`src/rtl/blwe_pkg.sv`:
```
// Shared types and constants for the BLWE noise sampler.
// Holds default sizes, LFSR constants and the sampler state encoding.
package blwe_pkg;

    localparam int N_DEFAULT = 4;
    localparam int Q_DEFAULT = 2;

    localparam int              LFSR_W            = 16;
    localparam logic [LFSR_W-1:0] LFSR_TAPS         = 16'hB400;
    localparam logic [LFSR_W-1:0] LFSR_DEFAULT_SEED = 16'hACE1;

    typedef enum logic [1:0] {
        IDLE  = 2'd0,
        FILL  = 2'd1,
        VALID = 2'd2
    } state_t;

    // A zero seed would lock the LFSR, so it maps to the default seed.
    function automatic logic [LFSR_W-1:0] fix_seed(input logic [LFSR_W-1:0] s);
        return (s == '0) ? LFSR_DEFAULT_SEED : s;
    endfunction

endpackage

```
`src/rtl/blwe_lfsr16.sv`:
```
// 16-bit right-shifting Galois LFSR used as the noise bit source.
// rnd_bit is the low bit consumed by the current step.
module blwe_lfsr16
    import blwe_pkg::*;
(
    input  logic              clk,
    input  logic              rst,
    input  logic              load,
    input  logic              step,
    input  logic [LFSR_W-1:0] seed,
    output logic              rnd_bit
);

    logic [LFSR_W-1:0] lfsr;

    always_ff @(posedge clk) begin
        if (rst) begin
            lfsr <= LFSR_DEFAULT_SEED;
        end else if (load) begin
            lfsr <= fix_seed(seed);
        end else if (step) begin
            lfsr <= (lfsr >> 1) ^ (lfsr[0] ? LFSR_TAPS : '0);
        end
    end

    assign rnd_bit = lfsr[0];

endmodule

```
`src/rtl/blwe_noise_sampler.sv`:
```
// Fills one bundle of binary noise polynomials/scalars from the LFSR,
// one bit per cycle, then presents it with a valid/ready handshake.
module blwe_noise_sampler
    import blwe_pkg::*;
#(
    parameter int N = N_DEFAULT,
    parameter int Q = Q_DEFAULT
) (
    input  logic                clk,
    input  logic                rst,
    input  logic                seed_load,
    input  logic [15:0]         seed,
    input  logic                req,
    output logic                busy,
    output logic                out_valid,
    input  logic                out_ready,
    output logic [N-1:0][Q-1:0] r1,
    output logic [N-1:0][Q-1:0] e2,
    output logic [N-1:0][Q-1:0] e3,
    output logic [Q-1:0]        r2,
    output logic [Q-1:0]        e1
);

    localparam int CW = $clog2(3*N+2);
    localparam logic [CW-1:0] LAST = CW'(3*N+1);

    state_t        state, state_next;
    logic [CW-1:0] cnt;
    logic          load, step, rnd_bit;
    logic [Q-1:0]  coef;

    blwe_lfsr16 u_lfsr (
        .clk     (clk),
        .rst     (rst),
        .load    (load),
        .step    (step),
        .seed    (seed),
        .rnd_bit (rnd_bit)
    );

    assign load = (state == IDLE) && seed_load;
    assign step = (state == FILL);
    assign coef = Q'(rnd_bit);

    always_ff @(posedge clk) begin
        if (rst) begin
            state <= IDLE;
        end else begin
            state <= state_next;
        end
    end

    always_comb begin
        state_next = state;
        unique case (state)
            IDLE: begin
                if (!seed_load && req) begin
                    state_next = FILL;
                end
            end
            FILL: begin
                if (cnt == LAST) begin
                    state_next = VALID;
                end
            end
            VALID: begin
                if (out_ready) begin
                    state_next = req ? FILL : IDLE;
                end
            end
            default: state_next = IDLE;
        endcase
    end

    // cnt idles at zero, so every entry into FILL starts at bit 0.
    always_ff @(posedge clk) begin
        if (rst) begin
            cnt <= '0;
        end else if (state == FILL && cnt != LAST) begin
            cnt <= cnt + 1'b1;
        end else begin
            cnt <= '0;
        end
    end

    always_ff @(posedge clk) begin
        if (rst) begin
            r1 <= '0;
            e2 <= '0;
            e3 <= '0;
            r2 <= '0;
            e1 <= '0;
        end else if (state == FILL) begin
            for (int k = 0; k < N; k++) begin
                if (cnt == CW'(k))       r1[k] <= coef;
                if (cnt == CW'(N + k))   e2[k] <= coef;
                if (cnt == CW'(2*N + k)) e3[k] <= coef;
            end
            if (cnt == CW'(3*N)) r2 <= coef;
            if (cnt == LAST)     e1 <= coef;
        end
    end

    assign busy      = (state == FILL);
    assign out_valid = (state == VALID);

endmodule

```
`config.mk`:
```
export PLATFORM = asap7
export DESIGN_NAME = blwe_noise_sampler
export DESIGN_NICKNAME = d
export VERILOG_FILES = /design/src/rtl/blwe_pkg.sv /design/src/rtl/blwe_lfsr16.sv /design/src/rtl/blwe_noise_sampler.sv
export SDC_FILE = /design/constraint.sdc
export NUM_CORES = 1
export LEC_CHECK = 0
export BUFFER_PORTS_ARGS = -buffer_cell BUFx4_ASAP7_75t_R
export CAP_MARGIN = 20
export CELL_PAD_IN_SITES_DETAIL_PLACEMENT = 0
export CELL_PAD_IN_SITES_GLOBAL_PLACEMENT = 2
export CORE_MARGIN = 0.5
export CORE_UTILIZATION = 37
export CORNER = WC
export DETAILED_ROUTE_END_ITERATION = 8
export PLACE_DENSITY = 0.92
export RECOVER_POWER = 25
export SYNTH_ARGS = -nofsm -noshare
export SYNTH_HDL_FRONTEND = slang
export SYNTH_SLANG_ARGS = --single-unit
```
`constraint.sdc`:
```
# times in ps, capacitances in fF
create_clock -name clk -period 840 [get_ports clk]
set_input_delay 126 -clock clk [delete_from_list [all_inputs] [get_ports clk]]
set_output_delay 126 -clock clk [all_outputs]
set_load 0.5 [all_outputs]
```
==> results.json, run 1 <==
{
  "max_freq_mhz": 1925,
  "start_kind": "flip-flop",
  "fin_skew_ps": 9.208,
  "port_buffers": 36,
  "synth_most_common_cell": "DFFHQNx1",
  "routed-via-count": 2003,
  "grt_max_degree": 24,
  "layout_min_cycle_time_ps": 519.3,
  "required_ps": 714,
  "area_growth_syn_to_layout_pct": 8.286,
  "clk_root_buffer_cell": "BUFx2",
  "wl_um": 526,
  "top_usage_layer": "M2",
  "worst_ep_arrival_time_ps": 393,
  "die_w_um": 10.15,
  "timing.setup.tns_ps": 0,
  "m4_usage_pct": 1.786,
  "synth_compound_area_share_pct": 23.45,
  "m3_usage_pct": 13.32,
  "vias_per_cell": 6.051,
  "core_um2": 80.83,
  "maxCapViolCount": 0,
  "p_total_uw": 84.10,
  "dieArea_um2": 103.0,
  "path_clk_slew_ps": 50,
  "yosys.area_share.simple_pct": 21.42,
  "clk_latency_ps": 79,
  "synth-xor-area-share_pct": 2.589,
  "grt_usage_pct": 6.546,
  "cts_num_sinks": 36,
  "cts_hold_buffers": 0,
  "holdWs_ps": 89.93,
  "p_comb_share_pct": 18.8,
  "synthesis.area_um2": 30.97,
  "synthTopCellsByArea": "DFFHQNx1 (34%), AO21x1 (7.3%), BUFx2 (5.9%), OA211x2 (5.6%), NAND2x1 (4.2%)",
  "start_util_pct": 38.31,
  "grt_pass1_vias": 1895,
  "routedWlPerCell_um": 1.589,
  "synth_top_area_share_pct": 33.90,
  "grt_pass1_wl_um": 854,
  "grtUsagem2_pct": 15.04,
  "rsz0062_at_grt": "false",
  "swShare_pct": 27.01,
  "power.leakage_nw": 428.1,
  "path_max_fanout": 19,
  "power.internal_uw": 60.96,
  "drive_above_1_share_pct": 36.98,
  "htreeDepth": 2,
  "path_class": "reg -> out",
  "clk_path_buf_depth": 2,
  "stdcell_count": 331,
  "worst_slew_pin_slew_ps": 241.7,
  "critPathSlowestCell": "DFFHQNx1",
  "synthAdderAreaFrac_pct": 0,
  "gp_congestion": 0.5096,
  "status": "complete, no violations",
  "n_antenna_cell": 0,
  "cts_tree": "built",
  "ys_ff_latch": 36,
  "drc": 0,
  "period_share_pct": 61.83,
  "rows": 33,
  "hold_violations": 0,
  "worst-path-buf-inv": 1,
  "synth.largest_area_cell": "DFFHQNx1",
  "fp.dieH_um": 10.15,
  "synth_warnings": 1,
  "cp_cell_sequence": "AND2x2 -> BUFx4",
  "p_sw_uw": 22.72,
  "finalMaxSlewViolations": 0,
  "drt_pass1_iterations": 2,
  "cpLargestDelayFamily": "flip-flops",
  "setup_viol_count_final": 0,
  "dp_hpwl_um": 391.1,
  "grt.overflow.total": 0,
  "synthArstFlopShare_pct": 0,
  "worstHoldPathType": "in -> reg",
  "syn-instance-count": 252,
  "pre_cts_slack_ps": 375.2,
  "synth_comb_area_leader": "compound AO/OA/AOI/OAI gates",
  "cp-end-kind": "output pin",
  "max_slew_margin_pct": 24.47,
  "synthTopCellsByCount": "DFFHQNx1 (36), INVx1 (29), AO21x1 (26)",
  "ioPinCount": 51,
  "p_clk_share_pct": 28.4,
  "cts_setup_buffers": 0,
  "ys.flop_type": "DFFHQNx1",
  "crit_path_max_incr_delay_ps": 188,
  "pwr-share-seq_pct": 52.8,
  "peakVddDrop_uv": 762.0,
  "reg2reg_slack_ps": 392,
  "fill_cells": 419,
  "cts_buffers": 5,
  "yosysUniqueCellTypes": 35,
  "ys_seq_area_share_pct": 33.90,
  "power_density_nw_per_um2": 2508,
  "fin_ws_ps": 320.7,
  "drtIter0Drc": 38,
  "dp.cells": 323,
  "nNetsFinal": 285,
  "postSynthAreaPerCell_um2": 0.1229,
  "ant_nets": 0,
  "cts_resized": 0
}
## cells in the final DEF (no fill, tap or decap), drive strengths merged
master	n
BUF	43
DFFHQN	36
INV	32
AO21	26
NAND2	15
OA211	15
TIELO	14
OR3	11
AND2	11
NOR2	10
OA22	6
AO32	6
OA21	6
OR4	5
AND3	5
AOI21	4
XOR2	4
AND4	4
AND5	3
OR2	3
AO221	2
AOI211	1
OAI21	1
NAND3	1
XNOR2	1
## metrics by stage
stage	utilization [%]	instance area (um2)
2_1_floorplan	-	31.54
3_3_place_gp	40.67	32.88
3_5_place_dp	40.67	32.88
4_1_cts	41.56	33.59
5_1_grt	41.49	33.53
6_report	41.49	33.53
## state kept, by name, summed over array words and instances, names as in the netlist
signal / flops
r1: 4
e2: 4
state: 2
r2: 1
u_lfsr.lfsr: 16
e1: 1
e3: 4
cnt: 4
## routing by layer
metal  up-vias  wire length [um]  part of all wire [%]
M3          99               249                    47
M5           0                15                   2.9
M4          30                33                   6.3
M1         838                 -                     -
M6           0                 0                     0
M7           -                 0                     0
M2        1036               228                    43
## power by group through the flow
stage	clock network (mW)	logic, mW	registers, mW
2_1_floorplan	0	0.0159	0.0453
3_3_place_gp	0	0.0159	0.0461
3_5_place_dp	0	0.0159	0.0461
4_1_cts	0.0240	0.0160	0.0444
5_1_grt	0.0252	0.0166	0.0446
6_report	0.0239	0.0158	0.0444
## tightest hold or removal path, delay by kind of cell
family,cells,cell delay (ps)
AO/OA/AOI/OAI,1,14
buffers and inverters,1,28
AND/OR/NAND/NOR,1,26
## final timing paths
| path | startpoint | endpoint | depth (start not counted) |
|---|---|---|---|
| worst max-delay path | state[1] | busy | 2 |
| worst max register to register | state[1] | u_lfsr.lfsr[8] | 4 |
| worst min-delay path | out_ready | state[1] | 3 |
| worst min register to register | e1[0] | e1[0] | 1 |
## layout make-up
cell class              instances  area, um2  area share (%)
repair buffers                 36      3.674           10.96
flip-flops and latches         36      10.50           31.30
inverters                      31      1.473           4.391
multi-input cells             140      14.64           43.65
tie cells                      14     0.6124           1.826
clock buffers                   7     0.6415           1.913
well taps                      66      1.925           5.739
clock inverters                 1    0.07290          0.2174
## cells by family after synthesis
| family | Yosys count |
|---|---|
| xor+xnor | 5 |
| compound gates | 67 |
| simple gates | 68 |
| other cells | 1 |
| flops | 36 |
| buf+inv | 75 |
Power figures use the tool's default switching activity.
==> run 2, diff against run 1 <==
--- a/config.mk
+++ b/config.mk
@@ -10,10 +10,10 @@
 export CELL_PAD_IN_SITES_DETAIL_PLACEMENT = 0
 export CELL_PAD_IN_SITES_GLOBAL_PLACEMENT = 2
 export CORE_MARGIN = 0.5
-export CORE_UTILIZATION = 37
+export CORE_UTILIZATION = 31
 export CORNER = WC
 export DETAILED_ROUTE_END_ITERATION = 8
-export PLACE_DENSITY = 0.92
+export PLACE_DENSITY = 0.83
 export RECOVER_POWER = 25
 export SYNTH_ARGS = -nofsm -noshare
 export SYNTH_HDL_FRONTEND = slang
==> constraint.sdc (replaced) <==
# times in ps, capacitances in fF
create_clock -name clk -period 420 [get_ports clk]
set_input_delay 63 -clock clk [delete_from_list [all_inputs] [get_ports clk]]
set_output_delay 63 -clock clk [all_outputs]
set_load 0.5 [all_outputs]
==> run 2 against run 1 <==
Worst hold slack worse by 71 ps; register-to-register slack worse by 360 ps; critical path depth is 1 higher; sequential power is 99% higher; non-clock buffer count is 12 higher; design area is 3.6% higher; sequential share of layout area is 1.0 points lower; critical endpoint unchanged; largest cell class unchanged; largest power group unchanged; highest routed layer unchanged.
==> results.json, run 2 (synthesized netlist as in run 1, its figures left out) <==
{
  "fp.dieH_um": 10.99,
  "power.leakage_nw": 448.4,
  "hold_violations": 0,
  "fin_skew_ps": 8.260,
  "htreeDepth": 2,
  "maxCapViolCount": 0,
  "ioPinCount": 51,
  "grt_pass1_vias": 2014,
  "worst_ep_arrival_time_ps": 336,
  "max_freq_mhz": 2505,
  "post-route-util_pct": 35.98,
  "start_kind": "flip-flop",
  "grt_pass1_wl_um": 899,
  "grt.overflow.total": 0,
  "grt_max_degree": 19,
  "crit_cells": 3,
  "n_antenna_cell": 0,
  "drtIter0Drc": 48,
  "worst-path-buf-inv": 2,
  "dp_hpwl_um": 409.6,
  "cts_num_sinks": 36,
  "die_w_um": 10.99,
  "largest_reg_flops": 16,
  "start_util_pct": 32.07,
  "core_um2": 96.58,
  "pre_cts_slack_ps": 32.07,
  "power_density_nw_per_um2": 4880,
  "fin_ws_ps": 20.75,
  "final_cell_mix": "BUFx4 (36), DFFHQNx1 (34), INVx1 (29)",
  "layout_min_cycle_time_ps": 399.2,
  "status": "complete, no violations",
  "nNetsFinal": 297,
  "grt_usage_pct": 5.770,
  "clk_latency_ps": 80,
  "area_growth_syn_to_layout_pct": 12.19,
  "dieArea_um2": 120.9,
  "ant_nets": 0,
  "port_buffers": 36,
  "clk_path_buf_depth": 2,
  "path_class": "reg -> out",
  "wl_um": 553,
  "stdcell_count": 349,
  "required_ps": 357,
  "design_area_um2": 34.74,
  "clk_root_buffer_cell": "BUFx2",
  "drive_above_1_share_pct": 40.43,
  "r2r_cells": 5,
  "rows": 36,
  "path_clk_slew_ps": 56,
  "routed-via-count": 2140,
  "worstHoldPathType": "in -> reg",
  "timing.setup.tns_ps": 0,
  "peakVddDrop_uv": 1465,
  "vias_per_cell": 6.132,
  "max_slew_margin_pct": 52.33,
  "cts_buffers": 5,
  "drt_pass1_iterations": 3,
  "worst_slew_pin_slew_ps": 152.5,
  "dp.cells": 337,
  "cp_cell_sequence": "INVx5 -> AND2x4 -> BUFx4",
  "routedWlPerCell_um": 1.585,
  "cts_tree": "built",
  "p_total_uw": 169.5,
  "period_share_pct": 95.06,
  "holdWs_ps": 18.67,
  "drc": 0,
  "path_max_fanout": 15,
  "finalMaxSlewViolations": 0,
  "cp-end-kind": "output pin",
  "placed_area_um2": 33.71,
  "gp_congestion": 0.5057,
  "crit_path_max_incr_delay_ps": 130,
  "final_common_cell": "BUFx4",
  "critPathSlowestCell": "DFFHQNx2",
  "cpLargestDelayFamily": "flip-flops",
  "setup_viol_count_final": 0,
  "hold_depth": 3,
  "largest-register": "u_lfsr.lfsr",
  "rsz0062_at_grt": "false"
}
run 2: layer usage:
layer  vias up  wire, um  global-route usage, %
M7           -         0                      0
M6           0         0                      0
M5           0        19                  2.090
M4          26        39                  2.086
M3         102       253                  10.87
M2        1150       241                  13.24
M1         862         -                      -
run 2: final timing paths:
check / start / to / slack (ps)
max: state[0] / busy / 21
min: out_ready / state[1] / 19
max reg2reg: state[0] / u_lfsr.lfsr[8] / 28
min reg2reg: e1[0] / e1[0] / 87
run 2: report_power, final:
part	internal [mW]	switching [mW]
Combinational	0.0180	0.0152
Clock	0.0199	0.0276
Sequential	0.0851	0.00322
run 2: what timing repair did:
item | 4_1_cts | 5_1_grt
setup buffers | 2 | 2
setup endpoints to repair | 2 | 1
hold buffers | 0 | 0
gates resized for setup | 1 | 1
run 2: cell type report:
| class | instances | area [um2] |
|---|---|---|
| clock buffer | 7 | 0.6415 |
| sequential | 36 | 10.53 |
| timing repair buffer | 48 | 4.622 |
| clock inverter | 1 | 0.07290 |
| inverter | 31 | 1.473 |
| fill | 511 | 61.83 |
| multi-input combinational | 140 | 14.70 |
| tie | 14 | 0.6124 |
| tap | 72 | 2.100 |
run 2: worst reg2reg max path, stage by stage (launching register included):
cell and delay [ps]:
DFFHQNx2 130, BUFx2 47, AND3x4 39, AO21x1 66, OA211x2 74, NOR2x2 15
==> run 3, diff against run 2 <==
--- a/config.mk
+++ b/config.mk
@@ -5,15 +5,15 @@
 export SDC_FILE = /design/constraint.sdc
 export NUM_CORES = 1
 export LEC_CHECK = 0
-export BUFFER_PORTS_ARGS = -buffer_cell BUFx4_ASAP7_75t_R
 export CAP_MARGIN = 20
 export CELL_PAD_IN_SITES_DETAIL_PLACEMENT = 0
 export CELL_PAD_IN_SITES_GLOBAL_PLACEMENT = 2
 export CORE_MARGIN = 0.5
-export CORE_UTILIZATION = 31
+export CORE_UTILIZATION = 35
 export CORNER = WC
 export DETAILED_ROUTE_END_ITERATION = 8
-export PLACE_DENSITY = 0.83
+export DONT_BUFFER_PORTS = 1
+export PLACE_DENSITY = 0.82
 export RECOVER_POWER = 25
 export SYNTH_ARGS = -nofsm -noshare
 export SYNTH_HDL_FRONTEND = slang
==> run 3 against run 2 <==
Die area down 10%; cell count decreased by 13%; largest cell class unchanged; sequential share of layout area grew 3.9 points; highest routed layer unchanged.
==> results.json, run 3 (synthesized netlist as in run 1, its figures left out) <==
{
  "dp.cells": 294,
  "path_class": "reg -> reg",
  "stdcell_count": 305,
  "drtIter0Drc": 33,
  "wl_um": 562,
  "crit_path_max_incr_delay_ps": 126,
  "status": "complete, no violations",
  "reg2reg_slack_ps": 36,
  "maxCapViolCount": 0,
  "rows": 34,
  "p_total_uw": 171.1,
  "grt_pass1_wl_um": 881,
  "hold_violations": 0,
  "highest_layer": "M5",
  "htreeDepth": 2,
  "core_um2": 85.76,
  "worst_slew_pin_slew_ps": 153.1,
  "reg2reg_to": "u_lfsr.lfsr[4]",
  "dp_hpwl_um": 402.2,
  "drt_pass1_iterations": 2,
  "ioPinCount": 51,
  "setup_viol_count_final": 0,
  "rsz0062_at_grt": "false",
  "wl_m2_um": 226,
  "timing.setup.tns_ps": 0,
  "critPathSlowestCell": "DFFHQNx1",
  "cp_cell_sequence": "BUFx2 -> AO21x1 -> AND2x2 -> OA21x2",
  "period_share_pct": 91.35,
  "ant_nets": 0,
  "grt_usage_pct": 6.392,
  "drive_above_1_share_pct": 29.54,
  "grt_max_degree": 16,
  "start_kind": "flip-flop",
  "pre_cts_slack_ps": 47.72,
  "routedWlPerCell_um": 1.843,
  "nNetsFinal": 257,
  "n_antenna_cell": 0,
  "area_growth_syn_to_layout_pct": -0.7537,
  "hold_depth": 2,
  "fp.dieH_um": 10.41,
  "drc": 0,
  "cts_buffers": 5,
  "die_w_um": 10.41,
  "fill_cells": 411,
  "worstHoldPathType": "in -> reg",
  "wl_m4_um": 52,
  "grt.overflow.total": 0,
  "clk_latency_ps": 81,
  "layout_min_cycle_time_ps": 383.7,
  "r2r_cells": 4,
  "gp_congestion": 0.5135,
  "clk_root_buffer_cell": "BUFx2",
  "peakVddDrop_uv": 1358,
  "largest-register": "u_lfsr.lfsr",
  "crit_path_start": "state[0]",
  "power.leakage_nw": 347.9,
  "grt_pass1_vias": 1846,
  "path_max_fanout": 12,
  "port_buffers": 0,
  "routed-via-count": 2006,
  "cts_num_sinks": 36,
  "cp-end-kind": "flip-flop",
  "final_cell_mix": "DFFHQNx1 (36), INVx1 (29), AO21x1 (26)",
  "r2r-start": "state[0]",
  "cts_resized": 0,
  "dieArea_um2": 108.3,
  "clk_path_buf_depth": 2,
  "vias_per_cell": 6.577,
  "fin_ws_ps": 36.34,
  "final_common_cell": "DFFHQNx1",
  "finalMaxSlewViolations": 0,
  "fin_skew_ps": 8.313,
  "worst_ep_arrival_time_ps": 444,
  "max_slew_margin_pct": 52.15,
  "holdPathEnd": "state[0]",
  "cts_setup_buffers": 0,
  "start_util_pct": 36.11,
  "cts_tree": "built",
  "power_density_nw_per_um2": 5566,
  "worst-path-buf-inv": 1,
  "holdWs_ps": 9.948,
  "cpLargestDelayFamily": "flip-flops",
  "path_clk_slew_ps": 55,
  "max_freq_mhz": 2606,
  "worstHoldStart": "out_ready",
  "largest_reg_flops": 16,
  "wl_m3_um": 262,
  "required_ps": 480
}
-- run 3: cell count changes in the layout (fill, tap and decap cells not counted), moves of 2 or more --
cell      change
BUFx4        -36
BUFx2         -5
DFFHQNx1      +2
DFFHQNx2      -2
-- run 3: area by class of cell --
| cell class | count | area, um2 | share of cell area, % |
|---|---|---|---|
| multi-input cells | 140 | 14.70 | 47.82 |
| flip-flops and latches | 36 | 10.50 | 34.16 |
| well taps | 68 | 1.983 | 6.452 |
| inverters | 31 | 1.473 | 4.791 |
| clock buffers | 7 | 0.7727 | 2.514 |
| tie cells | 14 | 0.6124 | 1.992 |
| repair buffers | 8 | 0.5978 | 1.945 |
| clock inverters | 1 | 0.1021 | 0.3321 |
-- run 3: worst max path at each step --
stage	end	slack [ps]	cells past startpoint
detailed placement	u_lfsr.lfsr[4]	48	4
global placement	u_lfsr.lfsr[4]	54	4
floorplan	u_lfsr.lfsr[1]	89	6
CTS	u_lfsr.lfsr[4]	40	4
finish	u_lfsr.lfsr[4]	36	4
global route	u_lfsr.lfsr[4]	26	4
-- run 3: through the flow --
stage | instance area [um2] | utilization, %
3_5_place_dp | 29.64 | 34.56
2_1_floorplan | 31.54 | -
4_1_cts | 30.73 | 35.84
3_3_place_gp | 29.64 | 34.56
5_1_grt | 30.73 | 35.84
6_report | 30.73 | 35.84
-- run 3: power by group --
group | total, mW | switching, mW | internal (mW)
sequential | 0.0887 | 0.00355 | 0.0851
combinational | 0.0269 | 0.0130 | 0.0136
clock | 0.0555 | 0.0290 | 0.0265
-- run 3: repair_timing --
action,4_1_cts,5_1_grt
hold buffers,3,0
endpoints found under the setup margin,0,0
endpoints found under the hold margin,7,0
-- run 3: routing by layer --
layer	vias to the layer above	track usage, %
M2	1080	14.54
M4	30	2.333
M6	0	0
M5	0	1.690
M7	-	0
M3	114	12.61
M1	782	-
